## src/rtl/if_fetch_pkg.sv

```systemverilog
// Shared fetch-FSM encodings so ctrl and debug logic decode the IF state identically.
package if_fetch_pkg;
  localparam logic [2:0] IF_ST_ISSUE0 = 3'd0;
  localparam logic [2:0] IF_ST_ISSUE1 = 3'd1;
  localparam logic [2:0] IF_ST_ISSUE2 = 3'd2;
  localparam logic [2:0] IF_ST_ISSUE3 = 3'd3;
  localparam logic [2:0] IF_ST_LAST   = 3'd4;
  localparam logic [2:0] IF_ST_DELIV  = 3'd5;

  // ISSUEk encodings equal k, so state[1:0] doubles as the byte offset.
  function automatic logic is_issue(input logic [2:0] st);
    return st <= IF_ST_ISSUE3;
  endfunction
endpackage

```

## src/rtl/if_fetch.sv

```systemverilog
// Instruction fetch: reads one 32-bit instruction as four byte reads over the shared
// memory port, then offers {pc, inst} to IF/ID until it is accepted.
module if_fetch
  import if_fetch_pkg::*;
#(
  parameter logic [31:0] RESET_PC = 32'h0000_0000,
  parameter int          ADDR_W   = 32
) (
  input  logic              clk,
  input  logic              rst,
  input  logic              stall_i,
  input  logic              branch_flag_i,
  input  logic [31:0]       branch_target_address_i,
  output logic              mem_req_o,
  output logic [ADDR_W-1:0] mem_addr_o,
  input  logic              mem_grant_i,
  input  logic [7:0]        mem_din_i,
  output logic [31:0]       pc_o,
  output logic [31:0]       inst_o,
  output logic              inst_valid_o
);
  logic [2:0]      r_state;
  logic [31:0]     r_pc;
  logic [3:0][7:0] r_b;
  logic            r_pend;
  logic [31:0]     r_pc_o;
  logic [31:0]     r_inst_o;

  logic        w_redirect;
  logic        w_grant;
  logic        w_cap;
  logic [2:0]  w_prev;
  logic [31:0] w_byte_addr;

  // A branch under a load-use stall is dropped; ID re-asserts it after the stall.
  assign w_redirect  = branch_flag_i & ~stall_i;
  assign w_byte_addr = r_pc + {30'd0, r_state[1:0]};
  assign mem_req_o   = is_issue(r_state) & ~rst;
  assign mem_addr_o  = mem_req_o ? w_byte_addr[ADDR_W-1:0] : '0;
  assign w_grant     = mem_req_o & mem_grant_i;

  // Data for the request granted last cycle lands now; r_pend makes a held cycle capture once.
  assign w_prev = r_state - 3'd1;
  assign w_cap  = r_pend & (r_state >= IF_ST_ISSUE1) & (r_state <= IF_ST_LAST);

  assign pc_o         = r_pc_o;
  assign inst_o       = r_inst_o;
  assign inst_valid_o = (r_state == IF_ST_DELIV) & ~stall_i & ~branch_flag_i & ~rst;

  always_ff @(posedge clk) begin
    if (rst) begin
      r_state  <= IF_ST_ISSUE0;
      r_pc     <= RESET_PC;
      r_b      <= '0;
      r_pend   <= 1'b0;
      r_pc_o   <= '0;
      r_inst_o <= '0;
    end else if (w_redirect) begin
      r_state <= IF_ST_ISSUE0;
      r_pc    <= branch_target_address_i;
      r_b     <= '0;
      r_pend  <= 1'b0;
    end else begin
      r_pend <= w_grant;
      if (w_cap) r_b[w_prev[1:0]] <= mem_din_i;
      case (r_state)
        IF_ST_ISSUE0, IF_ST_ISSUE1, IF_ST_ISSUE2, IF_ST_ISSUE3:
          if (w_grant) r_state <= r_state + 3'd1;
        IF_ST_LAST: begin
          r_state  <= IF_ST_DELIV;
          r_pc_o   <= r_pc;
          r_inst_o <= {mem_din_i, r_b[2], r_b[1], r_b[0]};
        end
        IF_ST_DELIV:
          if (!stall_i) begin
            r_pc    <= r_pc + 32'd4;
            r_state <= IF_ST_ISSUE0;
          end
        default: r_state <= IF_ST_ISSUE0;
      endcase
    end
  end
endmodule

```

## config.mk

```make
export PLATFORM = asap7
export DESIGN_NAME = if_fetch
export DESIGN_NICKNAME = d
export VERILOG_FILES = /design/src/rtl/if_fetch_pkg.sv /design/src/rtl/if_fetch.sv
export SDC_FILE = /design/constraint.sdc
export NUM_CORES = 1
export LEC_CHECK = 0
export BUFFER_PORTS_ARGS = -buffer_cell BUFx2_ASAP7_75t_R
export CAP_MARGIN = 20
export CORE_MARGIN = 1.5
export CORE_UTILIZATION = 30
export CORNER = TC
export DETAILED_ROUTE_END_ITERATION = 6
export SLEW_MARGIN = 30
export SYNTH_ARGS = -nofsm -noshare
export SYNTH_HDL_FRONTEND = slang
export SYNTH_SLANG_ARGS = --single-unit
```

## constraint.sdc

```tcl
# times in ps, capacitances in fF
create_clock -name clk -period 500 [get_ports clk]
set_clock_uncertainty 10 [all_clocks]
set_input_delay 75 -clock clk [delete_from_list [all_inputs] [get_ports clk]]
set_output_delay 75 -clock clk [all_outputs]
set_load 1 [all_outputs]
```

==> flow_summary.json, run 1 <==
{
  "worst_pin_slew_ps": 206,
  "ys_warn_count": 1,
  "grt_pass1_vias": 6423,
  "clock_sinks": 124,
  "syn_avg_cell_area_sq_um": 0.126,
  "grt_max_degree": 94,
  "syn_nets": 790,
  "start_util_pct": 30.8,
  "post-route-min-period_ps": 491,
  "yosysSeqAreaShare_pct": 38.6,
  "fin_cells": 1004,
  "finalHoldViolCount": 0,
  "synthTopCellsByArea": "DFFHQNx1 (39%), OA211x2 (13%), NAND2x1 (8.7%)",
  "via_per_inst": 7.19,
  "clkLatencyLatePin_ps": 85,
  "wire_per_inst_um": 2.46,
  "worstPathArrival_ps": 406,
  "leakagePower_nw": 113,
  "status": "finished clean",
  "vias": 7221,
  "postSynthCellCount": 744,
  "ys_seq_elements": 124,
  "power_w": 0.000697,
  "routed_wl_um": 2470,
  "cts_buffers": 17,
  "root_buffer": "BUFx4",
  "dp_hpwl_um": 1750,
  "io_buffer_count": 142,
  "syn_area_sq_um": 93.6,
  "cts_tree": "built",
  "final_area_sq_um": 111,
  "placedCellCount": 953,
  "pwr_density_cell_mw_per_mm2": 6300,
  "crit_path_end_kind": "output port",
  "antennaDiodeCount": 0,
  "die_w_um": 20.7,
  "crit_type": "register to output port",
  "htree_levels": 4,
  "placed_area_sq_um": 103,
  "ir_drop_mv": 1.89,
  "rsz0062_at_grt": "true",
  "rows": 64,
  "report.final.slew_viol_count": 0,
  "die_h_um": 20.7,
  "fin_nets": 910,
  "synth_area_leader_cell": "DFFHQNx1",
  "cts_buffer_depth": 2,
  "synth.top_cell.area_share_pct": 38.6,
  "grt_pass1_wl_um": 3700,
  "period_share_pct": 98.1,
  "crit_required_ps": 415,
  "area_delta_synth_final_pct": 18.2,
  "cp-start-kind": "register",
  "yosys.cell_types.count": 33,
  "setup_violations": 0,
  "gp_congestion": 0.555,
  "grt_util_all_layers_pct": 6.92,
  "antenna_left": 0,
  "slew_headroom_pct": 35.5,
  "drv_cap": 0,
  "fmax_mhz": 2040,
  "min_path_type": "input port to register",
  "drive_gt1_share_pct": 46.7,
  "core_sq_um": 304,
  "clkTransAtPathRegs_ps": 15,
  "dr.first_iter.drc_count": 163,
  "crit_fanout": 8,
  "die_area_sq_um": 427,
  "grt_overflow_total": 0,
  "drc": 0,
  "drtPass1Iterations": 4,
  "ios": 143
}
## cell usage after synthesis
library cell / number
AO221x1: 7
INVx1: 86
AO21x1: 13
XNOR2x2: 8
BUFx3: 7
AND4x2: 1
AND3x2: 1
BUFx6f: 3
DFFHQNx1: 124
OAI21x1: 14
OR4x1: 22
AND4x1: 6
AND2x2: 22
XOR2x2: 12
NAND2x1: 93
AOI211x1: 2
NOR3x1: 2
OA211x2: 101
OR3x1: 32
AOI221x1: 3
OR4x2: 4
BUFx2: 63
AND3x1: 37
NAND3x1: 2
OR5x1: 11
AOI22x1: 1
OA21x2: 22
FAx1: 1
OR2x4: 1
AOI21x1: 5
AO32x1: 4
OR2x2: 21
NOR2x1: 13
## metal layers
metal | GRT usage (%) | routed length (um) | up-vias
M4 | 2.59 | 217 | 132
M3 | 12.8 | 1130 | 435
M5 | 2.77 | 138 | 2
M2 | 15.8 | 986 | 3854
M7 | 0 | 0 | -
M1 | - | - | 2798
M6 | 0 | 0 | 0
## registers in the layout (all words and copies together), names as in the netlist
register / flops
r_state: 3
inst_o: 32
r_pend: 1
r_b: 24
pc_o: 32
r_pc: 32
## final cells by class
| cell class | instances | area, sq um |
|---|---|---|
| timing repair buffer | 174 | 13.4 |
| multi-input combinational | 461 | 48.1 |
| sequential | 124 | 36.2 |
| tap | 128 | 3.73 |
| clock buffer | 29 | 5.26 |
| clock inverter | 2 | 0.146 |
| fill | 1495 | 194 |
| inverter | 86 | 3.79 |
## stage by stage
step	setup slack (ps)	hold slack [ps]	util, %	TNS, ps
detailed placement	69.3	65.5	33.9	0
CTS	0.990	2.19	36.1	0
global route	-3.59	1.73	36.4	-4.75
finish	9.30	6.44	36.4	0
floorplan	69.4	61.7	-	0
global placement	73.2	65.4	33.9	0
## report_power, final
part	total, W	switching, W	internal (W)
registers	0.000311	0.00000933	0.000302
clock network	0.000332	0.000120	0.000212
logic	0.0000542	0.0000265	0.0000276
total	0.000697	0.000156	0.000541
## cells by family (layout without fill, tap and decap cells)
logic type	after synthesis	count (layout)	synth area share, %
adders and majority gates	1	1	0.218
AOI/OAI and AO/OA	172	172	21.3
and+or+nand+nor	268	268	26.3
buffers and inverters	159	291	10.0
DFF	124	124	38.6
xor gates and xnor gates	20	20	3.43
## what timing repair did
item                                   4_1_cts  5_1_grt
hold buffers                                 1        1
endpoints found under the hold margin        1        1
setup endpoints to repair                    9        6
setup buffers                               10        8
resized for setup                            4        6
pin swaps                                    2        4
## placed cells by master (no fill, tap or decap), drive strengths merged
cell	count
AND2	22
OR4	26
AND4	7
XOR2	12
AOI21	5
NOR3	2
OA21	22
AOI221	3
FA	1
OAI21	14
INV	88
DFFHQN	124
BUF	203
AND3	38
NOR2	13
AOI22	1
OR2	22
NAND3	2
NAND2	93
OR3	32
OR5	11
XNOR2	8
AO221	7
AO32	4
AO21	13
AOI211	2
OA211	101
## final timing paths
path,to,from,depth (start not counted),slack [ps]
max reg2reg,r_pc[19],r_state[1],6,127
min,r_pc[9],branch_target_address_i[9],3,6
max,mem_addr_o[19],r_pc[11],6,9
min reg2reg,inst_o[20],inst_o[20],2,66
## critical path: stages (launching register included)
cell and delay (ps):
DFFHQNx2 77, OR5x1 64, OR3x2 52, OR5x1 53
XOR2x2 35, AND2x2 19, BUFx2 19
(Power assumes the default switching activity.)
==> inputs of run 2 (changes only) <==
==> constraint.sdc (replaced) <==
# times in ps, capacitances in fF
create_clock -name clk -period 500 [get_ports clk]
set_clock_uncertainty 10 [all_clocks]
set_input_delay 25 -clock clk [delete_from_list [all_inputs] [get_ports clk]]
set_output_delay 25 -clock clk [all_outputs]
set_load 1 [all_outputs]
==> run 2 against run 1 <==
- first-iteration DRC count is 47% higher
- largest power group unchanged
- routed wire length is 1.0% lower
- maximum frequency is 3.4% higher
- non-clock buffer count is 100 higher
- via count is 6.5% higher
- clock power is 12% higher
==> flow_summary.json, run 2 (synthesized netlist as in run 1, its figures left out) <==
{
  "critPathBufInv": 1,
  "grt_max_degree": 103,
  "cp-start-kind": "register",
  "antennaDiodeCount": 0,
  "final_area_sq_um": 118,
  "path_delay_family": "simple AND/OR/NAND/NOR gates",
  "die_area_sq_um": 427,
  "cp_cell_sequence": "OR5x1, OR4x2, OR4x1, NAND2x1, AND3x2, BUFx2",
  "core_sq_um": 304,
  "drive_gt1_share_pct": 51.4,
  "setup_violations": 0,
  "worstPathArrival_ps": 440,
  "ir_drop_mv": 1.92,
  "gp_congestion": 0.561,
  "die_w_um": 20.7,
  "final_common_cell": "BUFx2",
  "area_delta_synth_final_pct": 26.1,
  "cts_setup_buffers": 0,
  "rows": 64,
  "fin_nets": 1010,
  "drtPass1Iterations": 4,
  "grt_util_all_layers_pct": 6.82,
  "routed_wl_um": 2450,
  "vias": 7690,
  "multi_input_area_sq_um": 48.0,
  "slowest_stage": "OR4x2",
  "placed_area_sq_um": 103,
  "grt_overflow_total": 0,
  "cts_buffer_depth": 2,
  "drv_cap": 0,
  "setup_tns_ps": 0,
  "crit_path_end_kind": "output port",
  "max_stage_delay_ps": 82,
  "io_buffer_count": 142,
  "grt_pass1_vias": 6941,
  "pre_cts_ws_ps": 100,
  "crit_type": "register to output port",
  "worst_pin_slew_ps": 205,
  "seq_area_sq_um": 36.2,
  "post-route-min-period_ps": 475,
  "min_path_type": "input port to register",
  "layout_common_cells": "BUFx2 (265), DFFHQNx1 (123), OA211x2 (101)",
  "start_util_pct": 30.8,
  "root_buffer": "BUFx4",
  "clock_sinks": 124,
  "slew_headroom_pct": 36.0,
  "dr.first_iter.drc_count": 239,
  "leakagePower_nw": 119,
  "cts_tree": "built",
  "via_per_inst": 6.96,
  "n_fill_cell": 1523,
  "fmax_mhz": 2110,
  "crit_fanout": 16,
  "postLayoutCoreUtil_pct": 38.8,
  "antenna_left": 0,
  "finalHoldViolCount": 0,
  "setup_ws_ps": 25.2,
  "drc": 0,
  "ios": 143,
  "grt_pass1_wl_um": 3720,
  "ff2ff_setup_slack_ps": 105,
  "cp.depth": 6,
  "cts_buffers": 17,
  "die_h_um": 20.7,
  "crit_start": "r_pc[2]",
  "cp-endpoint": "mem_addr_o[21]",
  "clkLatencyLatePin_ps": 86,
  "period_share_pct": 95.0,
  "report.final.slew_viol_count": 0,
  "status": "finished clean",
  "worstRegToRegCells": 7,
  "clkTransAtPathRegs_ps": 15,
  "pwr_density_cell_mw_per_mm2": 6350,
  "crit_required_ps": 465,
  "wire_per_inst_um": 2.21,
  "htree_levels": 4,
  "rsz0062_at_grt": "false",
  "r2r-start": "r_state[1]",
  "dp_hpwl_um": 1700,
  "reg2reg_to": "r_pc[19]"
}
[run 2: worst register-to-register path, stage delays in order, from the launching register on]
cell      delay [ps]
DFFHQNx1          84
INVx1             35
OR3x1             81
BUFx3             55
OR3x1             42
AO32x1            31
OA211x2           35
BUFx2             21
[run 2: worst min-delay path by stage]
| stage | startpoint | end | depth (start not counted) |
|---|---|---|---|
| after global placement | mem_grant_i | r_pend | 2 |
| final | branch_target_address_i[2] | r_pc[2] | 5 |
| after CTS | rst | r_pc[14] | 4 |
| after detailed placement | mem_grant_i | r_pend | 2 |
| after floorplan | mem_grant_i | r_pend | 1 |
| after global routing | branch_target_address_i[21] | r_pc[21] | 5 |
[run 2: area by class of cell]
type	count	area share (%)
clock buffer	24	4.58
clock inverter	8	0.618
inverter	86	3.21
multi-input combinational	461	40.7
sequential	124	30.6
tap	128	3.16
timing repair buffer	274	17.1
[run 2: repair_timing]
| action | in CTS | in global routing |
|---|---|---|
| resized for setup | 0 | 2 |
| hold buffers | 122 | 1 |
| setup endpoints to repair | 0 | 1 |
| hold endpoints to repair | 68 | 1 |
[run 2: metrics by stage]
| stage | hold slack [ps] | instances | power [W] |
|---|---|---|---|
| 5_1_grt | 0.122 | 1105 | 0.000765 |
| 3_3_place_gp | 39.0 | 950 | 0.000371 |
| 3_5_place_dp | 40.1 | 950 | 0.000371 |
| 4_1_cts | 0.0287 | 1104 | 0.000751 |
| 2_1_floorplan | 16.9 | 744 | 0.000358 |
| 6_report | 2.79 | 1105 | 0.000749 |
[run 2: where the power goes]
group / total (W) / internal [W] / switching (W)
sequential: 0.000313 / 0.000301 / 0.0000117
combinational: 0.0000645 / 0.0000370 / 0.0000275
clock: 0.000371 / 0.000236 / 0.000135
total: 0.000749 / 0.000575 / 0.000174
[run 2: per-layer routing]
metal  GRT usage (%)  wire, um
M5              2.34       116
M2              15.7       996
M6                 0         0
M3              13.0      1130
M7                 0         0
M4              2.29       201
==> inputs of run 3 (changes only) <==
- CORE_UTILIZATION: 30 -> 55
- PLACE_DENSITY: unset -> 0.83
==> run 3 against run 2 <==
- setup slack worse by 4.7 ps
- sequential share of layout area grew 0.57 points
- die area shrank 40%
- worst hold slack gained 1.5 ps
- routed wire length is 7.1% lower
- utilization increased by 31 points
- largest power group unchanged
==> flow_summary.json, run 3 (synthesized netlist as in run 1, its figures left out) <==
{
  "rows": 47,
  "holdWs_ps": 4.33,
  "status": "finished clean",
  "clock_sinks": 124,
  "rsz0062_at_grt": "false",
  "io_buffer_count": 142,
  "m4_usage_pct": 4.05,
  "slew_headroom_pct": 38.9,
  "layout_common_cells": "BUFx2 (255), DFFHQNx1 (124), OA211x2 (101)",
  "finalHoldViolCount": 0,
  "die_w_um": 16.0,
  "cts_buffer_depth": 2,
  "post-route-min-period_ps": 479,
  "fmax_mhz": 2090,
  "m2_usage_pct": 23.5,
  "area_delta_synth_final_pct": 23.8,
  "slowest_stage": "OR5x1",
  "ff2ff_setup_slack_ps": 111,
  "gp_congestion": 0.559,
  "critPathBufInv": 4,
  "min_path_type": "input port to register",
  "clkTransAtPathRegs_ps": 15,
  "ios": 143,
  "cts_setup_buffers": 0,
  "crit_required_ps": 465,
  "grt_overflow_total": 0,
  "hold_path_depth": 4,
  "leakagePower_nw": 117,
  "crit_path_frequent_cell": "BUFx3",
  "htree_levels": 4,
  "worst_pin_slew_ps": 195,
  "cp.depth": 10,
  "grt_max_degree": 94,
  "core_sq_um": 165,
  "dp_hpwl_um": 1560,
  "root_buffer": "BUFx4",
  "die_h_um": 16.0,
  "cp-start-kind": "register",
  "grt.busiest_layer": "M2",
  "drive_gt1_share_pct": 50.6,
  "via_per_inst": 7.30,
  "cts_tree": "built",
  "drtPass1Iterations": 4,
  "dr.first_iter.drc_count": 239,
  "vias": 7719,
  "max_stage_delay_ps": 52,
  "grt_pass1_vias": 7086,
  "antenna_left": 0,
  "antennaDiodeCount": 0,
  "crit_type": "register to output port",
  "drv_cap": 0,
  "die_area_sq_um": 257,
  "wire_per_inst_um": 2.15,
  "cts_buffers": 17,
  "setup_tns_ps": 0,
  "crit_fanout": 11,
  "pwr_density_cell_mw_per_mm2": 6310,
  "crit_path_end_kind": "output port",
  "grt_pass1_wl_um": 3570,
  "clkLatencyLatePin_ps": 84,
  "final_common_cell": "BUFx2",
  "drc": 0,
  "start_util_pct": 56.7,
  "cp_cell_sequence": "BUFx3, OR2x2, FAx1, BUFx3, INVx2, OR4x1, OR5x1, XNOR2x2, AND2x2, BUFx2",
  "path_delay_family": "simple AND/OR/NAND/NOR gates",
  "worstPathArrival_ps": 444,
  "routed_wl_um": 2270,
  "setup_violations": 0,
  "grt_util_m3_pct": 20.3,
  "worstRegToRegCells": 6,
  "ir_drop_mv": 2.47,
  "grt_util_all_layers_pct": 10.5,
  "fin_nets": 997,
  "period_share_pct": 95.9,
  "report.final.slew_viol_count": 0
}
[run 3: cell type report]
cell class                 instances  area, sq um
inverter                          86         3.79
timing repair buffer             261         19.2
tap                               94         2.74
multi-input combinational        461         48.0
clock inverter                     4        0.394
clock buffer                      28         5.51
sequential                       124         36.2
fill                             786         49.3
[run 3: worst reg2reg max path: stages (launching register included)]
cell      delay (ps)
DFFHQNx1          81
OR5x1             75
OR4x2             81
OR3x1             49
AO32x1            31
OA211x2           35
BUFx2             21
[run 3: per-stage QoR]
step / instances / total power [W] / area (sq um) / worst slack [ps] / utilization [%]
2_1_floorplan: 744 / 0.000358 / 93.6 / 119 / -
3_3_place_gp: 916 / 0.000370 / 102 / 102 / 61.7
3_5_place_dp: 916 / 0.000370 / 102 / 98.8 / 61.7
4_1_cts: 1051 / 0.000731 / 115 / 7.19 / 69.8
5_1_grt: 1058 / 0.000745 / 116 / 2.45 / 70.2
6_report: 1058 / 0.000731 / 116 / 20.6 / 70.2
[run 3: per-layer routing]
metal	up-vias	wire, um	part of all wire [%]
M7	-	0	0
M6	0	0	0
M5	0	87	3.8
M4	112	297	13
M3	614	1090	48
M2	4020	795	35
M1	2973	-	-
[run 3: final timing paths]
| kind | start | to |
|---|---|---|
| setup / recovery | r_state[0] | mem_addr_o[29] |
| hold / removal | branch_target_address_i[17] | r_pc[17] |
| setup reg to reg | r_pc[2] | r_pc[19] |
| hold reg to reg | pc_o[29] | pc_o[29] |
[run 3: timing repair]
action                                  4_1_cts  5_1_grt
hold buffers                                103        7
endpoints found under the setup margin        0        3
hold endpoints to repair                     68        7
resized for setup                             0        1
[run 3: report_power, final]
part | switching [W] | total [W] | leakage, nW | internal [W]
registers | 0.0000112 | 0.000313 | 27.3 | 0.000302
logic | 0.0000278 | 0.0000639 | 81.0 | 0.0000360
clock network | 0.000124 | 0.000354 | 8.65 | 0.000230
